==> src/rtl/alu_pkg.sv <==
// Shared constants and types for the wide-operation sequencer and its 16-bit ALU.
// Select codes are only meaningful together with the mode bit (SUB and XOR share a code).
package alu_pkg;

    localparam int ALU_W = 16;

    localparam logic MODE_ARITH = 1'b0;
    localparam logic MODE_LOGIC = 1'b1;

    localparam logic [3:0] SEL_ADD    = 4'b1001;
    localparam logic [3:0] SEL_SUB    = 4'b0110;
    localparam logic [3:0] SEL_XOR    = 4'b0110;
    localparam logic [3:0] SEL_PASS_A = 4'b1111;

    typedef enum logic [1:0] {
        IDLE = 2'd0,
        RUN  = 2'd1,
        DONE = 2'd2
    } state_t;

endpackage

==> src/rtl/alu_wide_seq_if.sv <==
// Request/ALU/result bundle between the wide sequencer (slave) and its environment (master).
// result_zero only exists when ALU_WIDE_ZERO_FLAG_EN is defined.
interface alu_wide_seq_if #(
    parameter int WORDS = 4
);
    import alu_pkg::*;

    logic                     start_valid;
    logic                     start_ready;
    logic                     op_mode;
    logic [3:0]               op_select;
    logic                     op_carry_in;
    logic [WORDS*ALU_W-1:0]   op_a;
    logic [WORDS*ALU_W-1:0]   op_b;

    logic [ALU_W-1:0]         alu_in_a;
    logic [ALU_W-1:0]         alu_in_b;
    logic [3:0]               alu_select;
    logic                     alu_mode;
    logic                     alu_carry_in;
    logic [ALU_W-1:0]         alu_result;
    logic                     alu_carry_out;

    logic                     result_valid;
    logic                     result_ready;
    logic [WORDS*ALU_W-1:0]   result;
    logic                     result_carry;
`ifdef ALU_WIDE_ZERO_FLAG_EN
    logic                     result_zero;
`endif

    modport slave (
        input  start_valid, op_mode, op_select, op_carry_in, op_a, op_b,
        input  alu_result, alu_carry_out, result_ready,
        output start_ready, alu_in_a, alu_in_b, alu_select, alu_mode, alu_carry_in,
        output result_valid, result, result_carry
`ifdef ALU_WIDE_ZERO_FLAG_EN
        , output result_zero
`endif
    );

    modport master (
        output start_valid, op_mode, op_select, op_carry_in, op_a, op_b,
        output alu_result, alu_carry_out, result_ready,
        input  start_ready, alu_in_a, alu_in_b, alu_select, alu_mode, alu_carry_in,
        input  result_valid, result, result_carry
`ifdef ALU_WIDE_ZERO_FLAG_EN
        , input result_zero
`endif
    );

endinterface

==> src/rtl/alu_wide_seq.sv <==
// Issues one WORDS x 16-bit operation to the ALU a word per cycle (LSW first), chaining carry/borrow.
// Latency: accept at edge T, result_valid after edge T+WORDS; one idle cycle minimum between ops.
// Backpressure: result held in DONE until result_ready; start_ready only in IDLE. Option: ALU_WIDE_ZERO_FLAG_EN.
module alu_wide_seq
    import alu_pkg::*;
#(
    parameter int WORDS = 4
) (
    input  logic          clk,
    input  logic          rst_n,
    alu_wide_seq_if.slave bus
);

    localparam int DATA_W = ALU_W;
    localparam int WIDE_W = WORDS * DATA_W;
    localparam int IDX_W  = $clog2(WORDS);
    localparam logic [IDX_W-1:0] LAST_IDX = IDX_W'(WORDS - 1);

    state_t              state;
    logic [WIDE_W-1:0]   a_q;
    logic [WIDE_W-1:0]   b_q;
    logic [WIDE_W-1:0]   result_q;
    logic [3:0]          sel_q;
    logic                mode_q;
    logic                carry_q;
    logic                result_carry_q;
    logic [IDX_W-1:0]    idx;
`ifdef ALU_WIDE_ZERO_FLAG_EN
    logic                zero_q;
`endif

    logic run;
    logic carry_next;

    assign run = (state == RUN);
    // Logic-mode ALU carry_out is meaningless, so it never enters the chain.
    assign carry_next = (mode_q == MODE_ARITH) ? bus.alu_carry_out : 1'b0;

    always_ff @(posedge clk or negedge rst_n) begin
        if (!rst_n) begin
            state          <= IDLE;
            a_q            <= '0;
            b_q            <= '0;
            result_q       <= '0;
            sel_q          <= '0;
            mode_q         <= MODE_ARITH;
            carry_q        <= 1'b0;
            result_carry_q <= 1'b0;
            idx            <= '0;
`ifdef ALU_WIDE_ZERO_FLAG_EN
            zero_q         <= 1'b0;
`endif
        end else begin
            case (state)
                IDLE: begin
                    if (bus.start_valid) begin
                        a_q            <= bus.op_a;
                        b_q            <= bus.op_b;
                        sel_q          <= bus.op_select;
                        mode_q         <= bus.op_mode;
                        carry_q        <= (bus.op_mode == MODE_ARITH) ? bus.op_carry_in : 1'b0;
                        result_q       <= '0;
                        result_carry_q <= 1'b0;
                        idx            <= '0;
`ifdef ALU_WIDE_ZERO_FLAG_EN
                        zero_q         <= 1'b1;
`endif
                        state          <= RUN;
                    end
                end
                RUN: begin
                    result_q[idx*DATA_W +: DATA_W] <= bus.alu_result;
                    carry_q <= carry_next;
                    idx     <= idx + 1'b1;
`ifdef ALU_WIDE_ZERO_FLAG_EN
                    zero_q  <= zero_q & (bus.alu_result == '0);
`endif
                    if (idx == LAST_IDX) begin
                        result_carry_q <= carry_next;
                        idx            <= '0;
                        state          <= DONE;
                    end
                end
                DONE: begin
                    if (bus.result_ready) begin
                        state <= IDLE;
                    end
                end
                default: state <= IDLE;
            endcase
        end
    end

    assign bus.start_ready  = (state == IDLE);
    assign bus.alu_in_a     = run ? a_q[idx*DATA_W +: DATA_W] : '0;
    assign bus.alu_in_b     = run ? b_q[idx*DATA_W +: DATA_W] : '0;
    assign bus.alu_select   = run ? sel_q : '0;
    assign bus.alu_mode     = run ? mode_q : 1'b0;
    assign bus.alu_carry_in = run ? carry_q : 1'b0;

    assign bus.result_valid = (state == DONE);
    assign bus.result       = result_q;
    assign bus.result_carry = result_carry_q;
`ifdef ALU_WIDE_ZERO_FLAG_EN
    assign bus.result_zero  = zero_q;
`endif

endmodule

==> src/flat_wrapper.sv <==
// flat-port wrapper written by rule: the top's interface ports become plain ports
module alu_wide_seq_flat import alu_pkg::*;
#(
    parameter int WORDS = 4
)
  (clk, rst_n, bus_start_valid, bus_op_mode, bus_op_select, bus_op_carry_in, bus_op_a, bus_op_b, bus_alu_result, bus_alu_carry_out, bus_result_ready, bus_start_ready, bus_alu_in_a, bus_alu_in_b, bus_alu_select, bus_alu_mode, bus_alu_carry_in, bus_result_valid, bus_result, bus_result_carry);
  alu_wide_seq_if #(.WORDS(WORDS)) bus_i ();
  input  logic clk;
  input  logic rst_n;
  input wire logic [$bits(bus_i.start_valid)-1:0] bus_start_valid;
  input wire logic [$bits(bus_i.op_mode)-1:0] bus_op_mode;
  input wire logic [$bits(bus_i.op_select)-1:0] bus_op_select;
  input wire logic [$bits(bus_i.op_carry_in)-1:0] bus_op_carry_in;
  input wire logic [$bits(bus_i.op_a)-1:0] bus_op_a;
  input wire logic [$bits(bus_i.op_b)-1:0] bus_op_b;
  input wire logic [$bits(bus_i.alu_result)-1:0] bus_alu_result;
  input wire logic [$bits(bus_i.alu_carry_out)-1:0] bus_alu_carry_out;
  input wire logic [$bits(bus_i.result_ready)-1:0] bus_result_ready;
  output wire logic [$bits(bus_i.start_ready)-1:0] bus_start_ready;
  output wire logic [$bits(bus_i.alu_in_a)-1:0] bus_alu_in_a;
  output wire logic [$bits(bus_i.alu_in_b)-1:0] bus_alu_in_b;
  output wire logic [$bits(bus_i.alu_select)-1:0] bus_alu_select;
  output wire logic [$bits(bus_i.alu_mode)-1:0] bus_alu_mode;
  output wire logic [$bits(bus_i.alu_carry_in)-1:0] bus_alu_carry_in;
  output wire logic [$bits(bus_i.result_valid)-1:0] bus_result_valid;
  output wire logic [$bits(bus_i.result)-1:0] bus_result;
  output wire logic [$bits(bus_i.result_carry)-1:0] bus_result_carry;
  assign bus_i.start_valid = bus_start_valid;
  assign bus_i.op_mode = bus_op_mode;
  assign bus_i.op_select = bus_op_select;
  assign bus_i.op_carry_in = bus_op_carry_in;
  assign bus_i.op_a = bus_op_a;
  assign bus_i.op_b = bus_op_b;
  assign bus_i.alu_result = bus_alu_result;
  assign bus_i.alu_carry_out = bus_alu_carry_out;
  assign bus_i.result_ready = bus_result_ready;
  assign bus_start_ready = bus_i.start_ready;
  assign bus_alu_in_a = bus_i.alu_in_a;
  assign bus_alu_in_b = bus_i.alu_in_b;
  assign bus_alu_select = bus_i.alu_select;
  assign bus_alu_mode = bus_i.alu_mode;
  assign bus_alu_carry_in = bus_i.alu_carry_in;
  assign bus_result_valid = bus_i.result_valid;
  assign bus_result = bus_i.result;
  assign bus_result_carry = bus_i.result_carry;
  alu_wide_seq #(.WORDS(WORDS)) u_core (.clk(clk), .rst_n(rst_n), .bus(bus_i));
endmodule
==> config.mk <==
export PLATFORM = ihp-sg13g2
export DESIGN_NAME = alu_wide_seq_flat
export DESIGN_NICKNAME = d
export VERILOG_FILES = /design/src/rtl/alu_pkg.sv /design/src/rtl/alu_wide_seq_if.sv /design/src/rtl/alu_wide_seq.sv /design/src/flat_wrapper.sv
export SDC_FILE = /design/constraint.sdc
export NUM_CORES = 1
export LEC_CHECK = 0
export BUFFER_PORTS_ARGS = -buffer_cell sg13g2_buf_2
export CAP_MARGIN = 20
export CELL_PAD_IN_SITES_DETAIL_PLACEMENT = 1
export CELL_PAD_IN_SITES_GLOBAL_PLACEMENT = 1
export CORE_MARGIN = 18
export CORE_UTILIZATION = 45
export DETAILED_ROUTE_END_ITERATION = 10
export PLACE_DENSITY = 0.8
export SLEW_MARGIN = 10
export SYNTH_ARGS = -nofsm -noshare
export SYNTH_HDL_FRONTEND = slang
export SYNTH_SLANG_ARGS = --single-unit
export TNS_END_PERCENT = 1
==> constraint.sdc <==
create_clock -name clk -period 1.46 [get_ports clk]
set_input_delay 0.219 -clock clk [delete_from_list [all_inputs] [get_ports clk]]
set_output_delay 0.219 -clock clk [all_outputs]
set_load 0.1 [all_outputs]
==> flow_metrics.py, run 1 <==
metrics = {
    "run_status": {
        "status": "complete, no violations",
    },
    "drt": {
        "drc_errors": 0,
        "via_per_inst": 6.185,
        "drtIter0Drc": 278,
        "wl_per_cell_um": 38.54,
        "wl_um": 38810,
        "vias": 6228,
        "dr.pass1.iters": 4,
        "ant_nets": 0,
    },
    "worst_hold_path": {
        "hold_depth": 2,
        "holdCritPathClass": "in -> reg",
        "worstHoldStart": "bus_result_ready",
        "hold-path-endpoint": "u_core.state[1]",
    },
    "pwr": {
        "ir_drop_mv": 23.94,
        "finalPower_mw": 32.77,
        "power_density_nw_per_um2": 1456,
        "leakage_nw": 1066,
    },
    "logic_synthesis": {
        "synth_cell_types": 24,
        "synthesis.area_um2": 16930,
        "synth_seq_cells": 203,
        "ys_seq_area_share_pct": 58.73,
        "synth_cells": 634,
        "avgSynthCellArea_um2": 26.71,
        "synth_nets": 789,
        "yosysWarnings": 1,
    },
    "timing": {
        "hold_violations": 0,
        "rsz0062_at_grt": "yes",
        "relSlewSlack_pct": 90.22,
        "setup_tns_ps": 0,
        "skew_ps": 6.712,
        "period_needed_ps": 1415,
        "setup_violations": 0,
        "finalMaxSlewViolations": 0,
        "fmax_ghz": 0.7066,
        "tightest_slew_ps": 245.1,
        "timing.final.ws_setup_ps": 44.68,
        "hold_slack_ps": 77.09,
        "period_share_pct": 96.94,
        "drv_fanout": 0,
    },
    "setup_path": {
        "cpMostUsedCell": "buf_16",
        "critPathRequiredTime_ps": 1240,
        "cp-start-kind": "register",
        "r2r_end": "u_core.bus.result[63]",
        "crit_arrival_ps": 1200,
        "slowest_delay_ps": 250,
        "r2r_start": "u_core.idx[0]",
        "worst-r2r-setup-slack_ps": 140,
        "slowest_stage": "dfrbpq_2",
        "crit_fanout": 7,
        "r2r_cells": 6,
        "cp.depth": 5,
        "crit_chain": "buf_16 > buf_16 > mux4_1 > and2_2 > buf_16",
        "critical_path_buf_inv_count": 3,
        "cp-end-kind": "output port",
        "crit_family": "buffers and inverters",
        "critical_path_class": "reg -> out",
    },
    "clock_tree": {
        "cts_hold_buf": 0,
        "cts_tree": "done",
        "numCtsBuffers": 31,
        "clock_sinks": 203,
        "htree_levels": 2,
        "cts_root_buffer": "buf_8",
        "clock_latency_ps": 300,
        "clock_path_buffers": 3,
        "clkTransAtPathRegs_ps": 30,
    },
    "finish": {
        "drive_gt1_share_pct": 37.93,
        "diodes": 0,
        "fillers": 2048,
        "num-nets-final": 1161,
        "design_area_um2": 22500,
        "syn2layout_area_growth_pct": 32.88,
    },
    "floorplan": {
        "coreArea_um2": 37290,
        "die_h_um": 230.0,
        "io_pins": 260,
        "taps": 0,
        "start_util_pct": 45.41,
        "die_x_um": 230.0,
        "num_rows": 51,
        "dieArea_um2": 52890,
    },
    "placement": {
        "dp_hpwl_um": 30710,
        "dpl_worst_slack_ps": 153.2,
        "placed_area_um2": 20630,
        "port_buffers": 259,
        "gp_congestion": 0.5749,
    },
    "flow_run": {
        "max-cap-violations": 0,
    },
    "global_route": {
        "grt_pass1_wl_um": 56380,
        "grt_pass1_vias": 7021,
        "antenna_found_initial": 0,
        "grt_max_degree": 9,
        "track_usage_pct": 9.454,
        "grt_overflow": 0,
    },
}
cell usage after synthesis (all sizes together):
library cell    n  share of area [%]
dfrbpq        203                 59
mux2          152                 16
buf            52                5.6
a21o           48                3.6
and3           48                3.6
and2           39                2.1
mux4           32                7.2
inv            20               0.64
a21oi          17               0.91
nor2b           5               0.29
o21ai           5               0.27
a22oi           3               0.19
nand2           3               0.15
nor2            3               0.17
nand2b          2               0.11
a221oi          1              0.086
nand4           1              0.064
cell type report:
cell class | instances | area (µm²) | area share (%)
Clock buffer | 34 | 1433 | 6.370
Inverter | 20 | 108.9 | 0.4838
Multi-Input combinational cell | 359 | 5986 | 26.60
Sequential cell | 203 | 9950 | 44.22
Timing Repair Buffer | 391 | 5024 | 22.33
flip-flops by register name, summed over array words and instances, names as in the netlist:
name and flops:
u_core.a_q 64, u_core.b_q 64, u_core.bus.result 64, u_core.sel_q 4, u_core.idx 2, u_core.state 2
u_core.bus.result_carry 1, u_core.carry_q 1, u_core.mode_q 1
worst register-to-register path, stage by stage, from the launching register on:
cell and delay, ps:
dfrbpq_2 250, buf_16 110, buf_1 90, and2_1 140, nand2_1 190, buf_1 240
mux2_1 180
timing repair:
item | in CTS | in global routing
pin swaps | 0 | 3
setup endpoints to repair | 38 | 38
gates resized for setup | 37 | 36
setup buffers | 0 | 8
metal layers:
| metal | vias up | global-route usage [%] | wire length, µm |
|---|---|---|---|
| Metal5 | - | 0 | 0 |
| Metal1 | 3220 | - | - |
| Metal2 | 2966 | 23.53 | 21240 |
| Metal3 | 42 | 15.07 | 17250 |
| Metal4 | 0 | 0.07450 | 317 |
worst max-delay path by stage:
stage | start | endpoint | slack [ps]
global placement | u_core.state[1] | u_core.b_q[24] | 180
floorplan | u_core.idx[0] | bus_alu_in_a[0] | 200
finish | u_core.idx[0] | bus_alu_in_b[0] | 40
global route | u_core.idx[0] | bus_alu_in_a[15] | -30
CTS | u_core.idx[0] | bus_alu_in_b[0] | -20
detailed placement | u_core.state[1] | u_core.b_q[57] | 150
cell families after synthesis:
family	count (synthesis)	synth area share, %
AO/OA/AOI/OAI	74	5.057
buffers and inverters	72	6.257
flip-flops	203	58.73
multiplexers	184	23.49
AND/OR/NAND/NOR	101	6.472
stage by stage:
stage | cells | util, %
floorplan | 634 | -
global placement | 964 | 55.30
detailed placement | 965 | 55.32
CTS | 999 | 59.53
global route | 1007 | 60.34
finish | 1007 | 60.34
power breakdown:
part | internal, mW | switching, mW | total, mW
sequential | 11.2 | 1.00 | 12.2
clock | 3.12 | 1.61 | 4.73
combinational | 7.20 | 8.60 | 15.8
placed cells by master (no fill, tap or decap):
master,synthesis,routed
nand2b_1,2,2
nor2b_2,1,1
dfrbpq_1,203,200
and2_2,0,31
buf_8,10,17
buf_16,7,67
inv_1,20,20
nand2_1,2,2
a221oi_1,1,1
nand2_2,1,1
nor2_1,1,1
nor2b_1,4,4
and3_1,48,48
and2_1,39,8
a21o_1,48,48
a21oi_1,17,17
mux4_1,32,32
mux2_1,152,152
o21ai_1,5,5
nor2_2,2,2
nand4_1,1,1
a22oi_1,3,3
buf_4,16,13
buf_2,15,247
buf_1,4,81
dfrbpq_2,0,3
Note: power is estimated with default switching activity, not from simulation.
==> run 2: changes to the inputs <==
--- a/config.mk
+++ b/config.mk
@@ -9,7 +9,7 @@
 export CAP_MARGIN = 20
 export CELL_PAD_IN_SITES_DETAIL_PLACEMENT = 1
 export CELL_PAD_IN_SITES_GLOBAL_PLACEMENT = 1
-export CORE_MARGIN = 18
+export CORE_MARGIN = 22
 export CORE_UTILIZATION = 45
 export DETAILED_ROUTE_END_ITERATION = 10
 export PLACE_DENSITY = 0.8
==> run 2 against run 1 <==
- worst hold slack got worse by 14 ps
- first-iteration DRC count fell by 9.4%
- critical path depth did not move
- maximum frequency rose by 0.96%
- final cell count barely moved
- clock skew rose by 3.2 ps
- clock power barely moved
- sequential share of layout area rose by 0.26 points
- register-to-register slack barely moved
- setup slack improved by 13 ps
- count of clock-buffer cells in the layout did not move
- global-route usage fell by 0.34 points
==> flow_metrics.py, run 2 (same netlist as run 1, synthesis figures left out) <==
metrics = {
    "timing": {
        "hold_violations": 0,
        "skew_ps": 9.947,
        "fmax_ghz": 0.7133,
        "timing.final.ws_setup_ps": 58.08,
        "relSlewSlack_pct": 86.62,
        "drv_fanout": 0,
        "finalMaxSlewViolations": 0,
        "setup_violations": 0,
        "setup_tns_ps": 0,
        "tightest_slew_ps": 335.6,
        "hold_slack_ps": 63.40,
        "period_share_pct": 96.02,
        "rsz0062_at_grt": "yes",
        "period_needed_ps": 1402,
    },
    "clock_tree": {
        "cts_hold_buf": 0,
        "clkTransAtPathRegs_ps": 30,
        "cts_tree": "done",
        "numCtsBuffers": 31,
        "htree_levels": 2,
        "cts_root_buffer": "buf_8",
        "clock_path_buffers": 3,
        "clock_latency_ps": 300,
        "clock_sinks": 203,
    },
    "global_route": {
        "track_usage_pct": 9.119,
        "grt_max_degree": 9,
        "antenna_found_initial": 0,
        "grt_pass1_wl_um": 58510,
        "grt_pass1_vias": 7111,
        "grt_overflow": 0,
    },
    "floorplan": {
        "dieArea_um2": 56640,
        "die_h_um": 238.0,
        "start_util_pct": 45.41,
        "taps": 0,
        "die_x_um": 238.0,
        "num_rows": 51,
        "coreArea_um2": 37290,
        "io_pins": 260,
    },
    "run_status": {
        "status": "complete, no violations",
    },
    "pwr": {
        "power_density_nw_per_um2": 1458,
        "leakage_nw": 1068,
        "ir_drop_mv": 13.27,
        "finalPower_mw": 32.62,
    },
    "worst_hold_path": {
        "holdCritPathClass": "in -> reg",
    },
    "setup_path": {
        "cp-start-kind": "register",
        "cp-end-kind": "output port",
        "critical_path_class": "reg -> out",
        "crit_fanout": 8,
        "critPathRequiredTime_ps": 1240,
        "crit_arrival_ps": 1180,
    },
    "drt": {
        "drtIter0Drc": 252,
        "wl_um": 40240,
        "wl_per_cell_um": 39.92,
        "via_per_inst": 6.241,
        "ant_nets": 0,
        "dr.pass1.iters": 6,
        "vias": 6291,
        "drc_errors": 0,
    },
    "placement": {
        "dpl_worst_slack_ps": 78.86,
        "dp_hpwl_um": 32150,
        "port_buffers": 259,
        "placed_area_um2": 20650,
        "gp_congestion": 0.5981,
    },
    "finish": {
        "drive_gt1_share_pct": 36.51,
        "fillers": 2071,
        "num-nets-final": 1162,
        "diodes": 0,
        "layout.cells.most_common": "buf_2",
        "syn2layout_area_growth_pct": 32.13,
        "design_area_um2": 22380,
        "final_cell_mix": "buf_2 (240), dfrbpq_1 (199), mux2_1 (152)",
    },
    "flow_run": {
        "max-cap-violations": 0,
    },
}
-- run 2: cell types whose count changed in the layout (fill, tap and decap cells not counted) --
cell / before / now
and2_1: 8 / 12
buf_2: 247 / 240
buf_4: 13 / 9
buf_1: 81 / 93
dfrbpq_1: 200 / 199
dfrbpq_2: 3 / 4
buf_8: 17 / 21
buf_16: 67 / 63
and2_2: 31 / 27
-- run 2: metrics by stage --
| step | utilization, % | instances |
|---|---|---|
| floorplan | - | 634 |
| global placement | 55.35 | 966 |
| detailed placement | 55.37 | 967 |
| CTS | 59.60 | 1003 |
| global route | 60.00 | 1008 |
| finish | 60.00 | 1008 |
-- run 2: power breakdown --
part           internal (mW)  switching, mW  total (mW)
Sequential              11.2           1.01        12.2
Combinational           7.04           8.60        15.6
Clock                   3.12           1.62        4.74
-- run 2: final timing paths --
check                                      start                    end  slack (ps)  cells past startpoint
max                                u_core.idx[0]        bus_alu_in_a[6]          60                      5
min in group asynchronous                  rst_n        u_core.state[0]         390                      2
max in group asynchronous                  rst_n   u_core.bus.result[3]         690                      3
min reg2reg                u_core.bus.result[38]  u_core.bus.result[38]         300                      1
min                             bus_result_ready        u_core.state[1]          60                      2
max reg2reg                      u_core.state[0]  u_core.bus.result[15]         140                      6
-- run 2: per-layer routing --
metal | share of wire [%] | global-route usage [%] | wire length [µm] | vias to the layer above
Metal5 | 0.0075 | 0 | 3 | -
Metal3 | 45 | 14.52 | 18010 | 41
Metal1 | - | - | - | 3233
Metal2 | 55 | 22.87 | 21960 | 3015
Metal4 | 0.64 | 0 | 256 | 2
-- run 2: area by class of cell --
cell class / instances / area, µm² / area share [%]
sequential: 203 / 9952 / 44.48
multi-input combinational: 359 / 5978 / 26.72
timing repair buffer: 392 / 4903 / 21.91
clock buffer: 34 / 1433 / 6.406
inverter: 20 / 108.9 / 0.4865
-- run 2: critical path: stages (launching register included) --
cell and delay [ps]:
dfrbpq_2 230, buf_16 100, buf_16 80, mux4_1 230, and2_2 130, buf_16 100
-- run 2: repair_timing --
item	in CTS	in global routing
resized for setup	39	20
endpoints found under the setup margin	35	34
setup buffers	2	5
pin swaps	1	1
==> run 3: changes to the inputs <==
--- a/config.mk
+++ b/config.mk
@@ -10,9 +10,10 @@
 export CELL_PAD_IN_SITES_DETAIL_PLACEMENT = 1
 export CELL_PAD_IN_SITES_GLOBAL_PLACEMENT = 1
 export CORE_MARGIN = 22
-export CORE_UTILIZATION = 45
+export CORE_UTILIZATION = 48
 export DETAILED_ROUTE_END_ITERATION = 10
-export PLACE_DENSITY = 0.8
+export MAX_ROUTING_LAYER = Metal4
+export PLACE_DENSITY = 0.85
 export SLEW_MARGIN = 10
 export SYNTH_ARGS = -nofsm -noshare
 export SYNTH_HDL_FRONTEND = slang
==> run 3 against run 2 <==
- sequential cell count is the same
- register-to-register slack is essentially flat
- largest power group unchanged
- die area shrank 5.1%
- highest routed layer is now Metal4
- largest cell class unchanged
- sequential share of layout area is essentially flat
- core utilization grew 4.3 points
==> flow_metrics.py, run 3 (same netlist as run 1, synthesis figures left out) <==
metrics = {
    "run_status": {
        "status": "complete, no violations",
    },
    "setup_path": {
        "crit_arrival_ps": 1180,
        "crit_family": "buffers and inverters",
        "slowest_delay_ps": 230,
        "slowest_stage": "dfrbpq_2",
        "worst-r2r-setup-slack_ps": 150,
        "crit_chain": "buf_16 > buf_2 > mux4_1 > and2_1 > buf_4",
        "critical_path_buf_inv_count": 3,
        "r2r_start": "u_core.idx[0]",
        "crit_fanout": 6,
        "r2r_end": "u_core.bus.result[28]",
        "r2r_cells": 8,
        "cp-start-kind": "register",
        "critPathRequiredTime_ps": 1240,
        "critical_path_class": "reg -> out",
        "cp-end-kind": "output port",
    },
    "pwr": {
        "power_density_nw_per_um2": 1466,
        "ir_drop_mv": 25.29,
        "leakage_nw": 916.2,
        "finalPower_mw": 32.78,
    },
    "placement": {
        "gp_congestion": 0.7538,
        "placed_area_um2": 20570,
        "port_buffers": 259,
        "dp_hpwl_um": 31310,
    },
    "drt": {
        "via_per_inst": 6.377,
        "wl_metal2_um": 22020,
        "drtIter0Drc": 272,
        "vias": 6371,
        "wl_um": 40710,
        "ant_nets": 0,
        "wl_per_cell_um": 40.75,
        "route.metal4.wl_um": 456,
        "drc_errors": 0,
        "metal3_length_um": 18240,
        "dr.pass1.iters": 4,
    },
    "timing": {
        "period_needed_ps": 1401,
        "setup_violations": 0,
        "relSlewSlack_pct": 88.55,
        "finalMaxSlewViolations": 0,
        "fmax_ghz": 0.7140,
        "tightest_slew_ps": 287.1,
        "period_share_pct": 95.93,
        "hold_slack_ps": 81.83,
        "skew_ps": 9.611,
        "drv_fanout": 0,
        "hold_violations": 0,
        "rsz0062_at_grt": "yes",
    },
    "flow_run": {
        "max-cap-violations": 0,
    },
    "floorplan": {
        "io_pins": 260,
        "num_rows": 49,
        "start_util_pct": 48.71,
        "coreArea_um2": 34760,
        "taps": 0,
        "die_x_um": 231.8,
        "dieArea_um2": 53740,
        "die_h_um": 231.8,
    },
    "finish": {
        "multiInputGateArea_um2": 5980,
        "syn2layout_area_growth_pct": 31.99,
        "diodes": 0,
        "fillers": 1844,
        "seqCellArea_um2": 9950,
        "layout.cells.most_common": "buf_2",
        "drive_gt1_share_pct": 37.94,
        "num-nets-final": 1153,
        "final_cell_mix": "buf_2 (250), dfrbpq_1 (200), mux2_1 (152)",
        "design_area_um2": 22350,
    },
    "global_route": {
        "grt_overflow": 0,
        "grt_pass1_wl_um": 59980,
        "grt_pass1_vias": 7224,
        "track_usage_pct": 13.59,
        "antenna_found_initial": 0,
        "grt_max_degree": 9,
    },
    "clock_tree": {
        "numCtsBuffers": 31,
        "clock_path_buffers": 3,
        "cts_root_buffer": "buf_8",
        "htree_levels": 2,
        "clock_latency_ps": 300,
        "clock_sinks": 203,
        "clkTransAtPathRegs_ps": 30,
        "cts_tree": "done",
    },
    "worst_hold_path": {
        "hold_depth": 2,
        "worstHoldStart": "bus_result_ready",
        "hold-path-endpoint": "u_core.state[1]",
        "holdCritPathClass": "in -> reg",
    },
}
[run 3: worst register-to-register path, stage delays in order, from the launching register on]
cell and delay [ps]:
dfrbpq_2 230, buf_1 100, buf_1 80, buf_1 80, nor2b_1 140, buf_1 150, buf_1 180, and3_1 160
a21o_1 70
[run 3: what timing repair did]
action / in CTS / in global routing
cloned: 0 / 0
setup buffers: 1 / 10
setup endpoints to repair: 35 / 35
hold buffers: 0 / 0
gates resized for setup: 25 / 33
pin swaps: 0 / 3
[run 3: per-stage QoR]
stage | TNS (ps) | setup WS, ps | cells | utilization (%)
floorplan | 0 | 201.2 | 634 | -
global placement | 0 | 234.7 | 954 | 59.18
detailed placement | 0 | 193.1 | 954 | 59.18
CTS | -141.2 | -31.41 | 989 | 63.65
global route | -75.86 | -18.03 | 999 | 64.30
finish | 0 | 59.41 | 999 | 64.30
[run 3: power by group]
part,switching (mW),internal (mW),total (mW)
combinational,8.71,7.06,15.8
sequential,1.06,11.2,12.3
clock,1.61,3.12,4.73
total,11.4,21.4,32.8
[run 3: how the worst max path moves through the flow]
stage | cells past startpoint | slack, ps | to | start
floorplan | 4 | 200 | bus_alu_in_a[0] | u_core.idx[0]
global placement | 5 | 230 | bus_alu_in_b[9] | u_core.idx[0]
detailed placement | 7 | 190 | u_core.bus.result[4] | u_core.state[0]
CTS | 5 | -30 | bus_alu_in_b[5] | u_core.idx[0]
global route | 5 | -20 | bus_alu_in_b[3] | u_core.idx[0]
finish | 5 | 60 | bus_alu_in_a[7] | u_core.idx[0]
[run 3: metal layers]
metal   vias up  track usage [%]  part of all wire [%]
Metal5        -                -                     0
Metal4        0          0.05691                   1.1
Metal3       72            15.59                    45
Metal2     3095            24.54                    54
Metal1     3204                -                     -
[run 3: layout make-up]
cell class / instances / area share, %
multi-input combinational: 359 / 26.76
timing repair buffer: 383 / 21.83
clock buffer: 34 / 6.413
inverter: 20 / 0.4871
sequential: 203 / 44.52
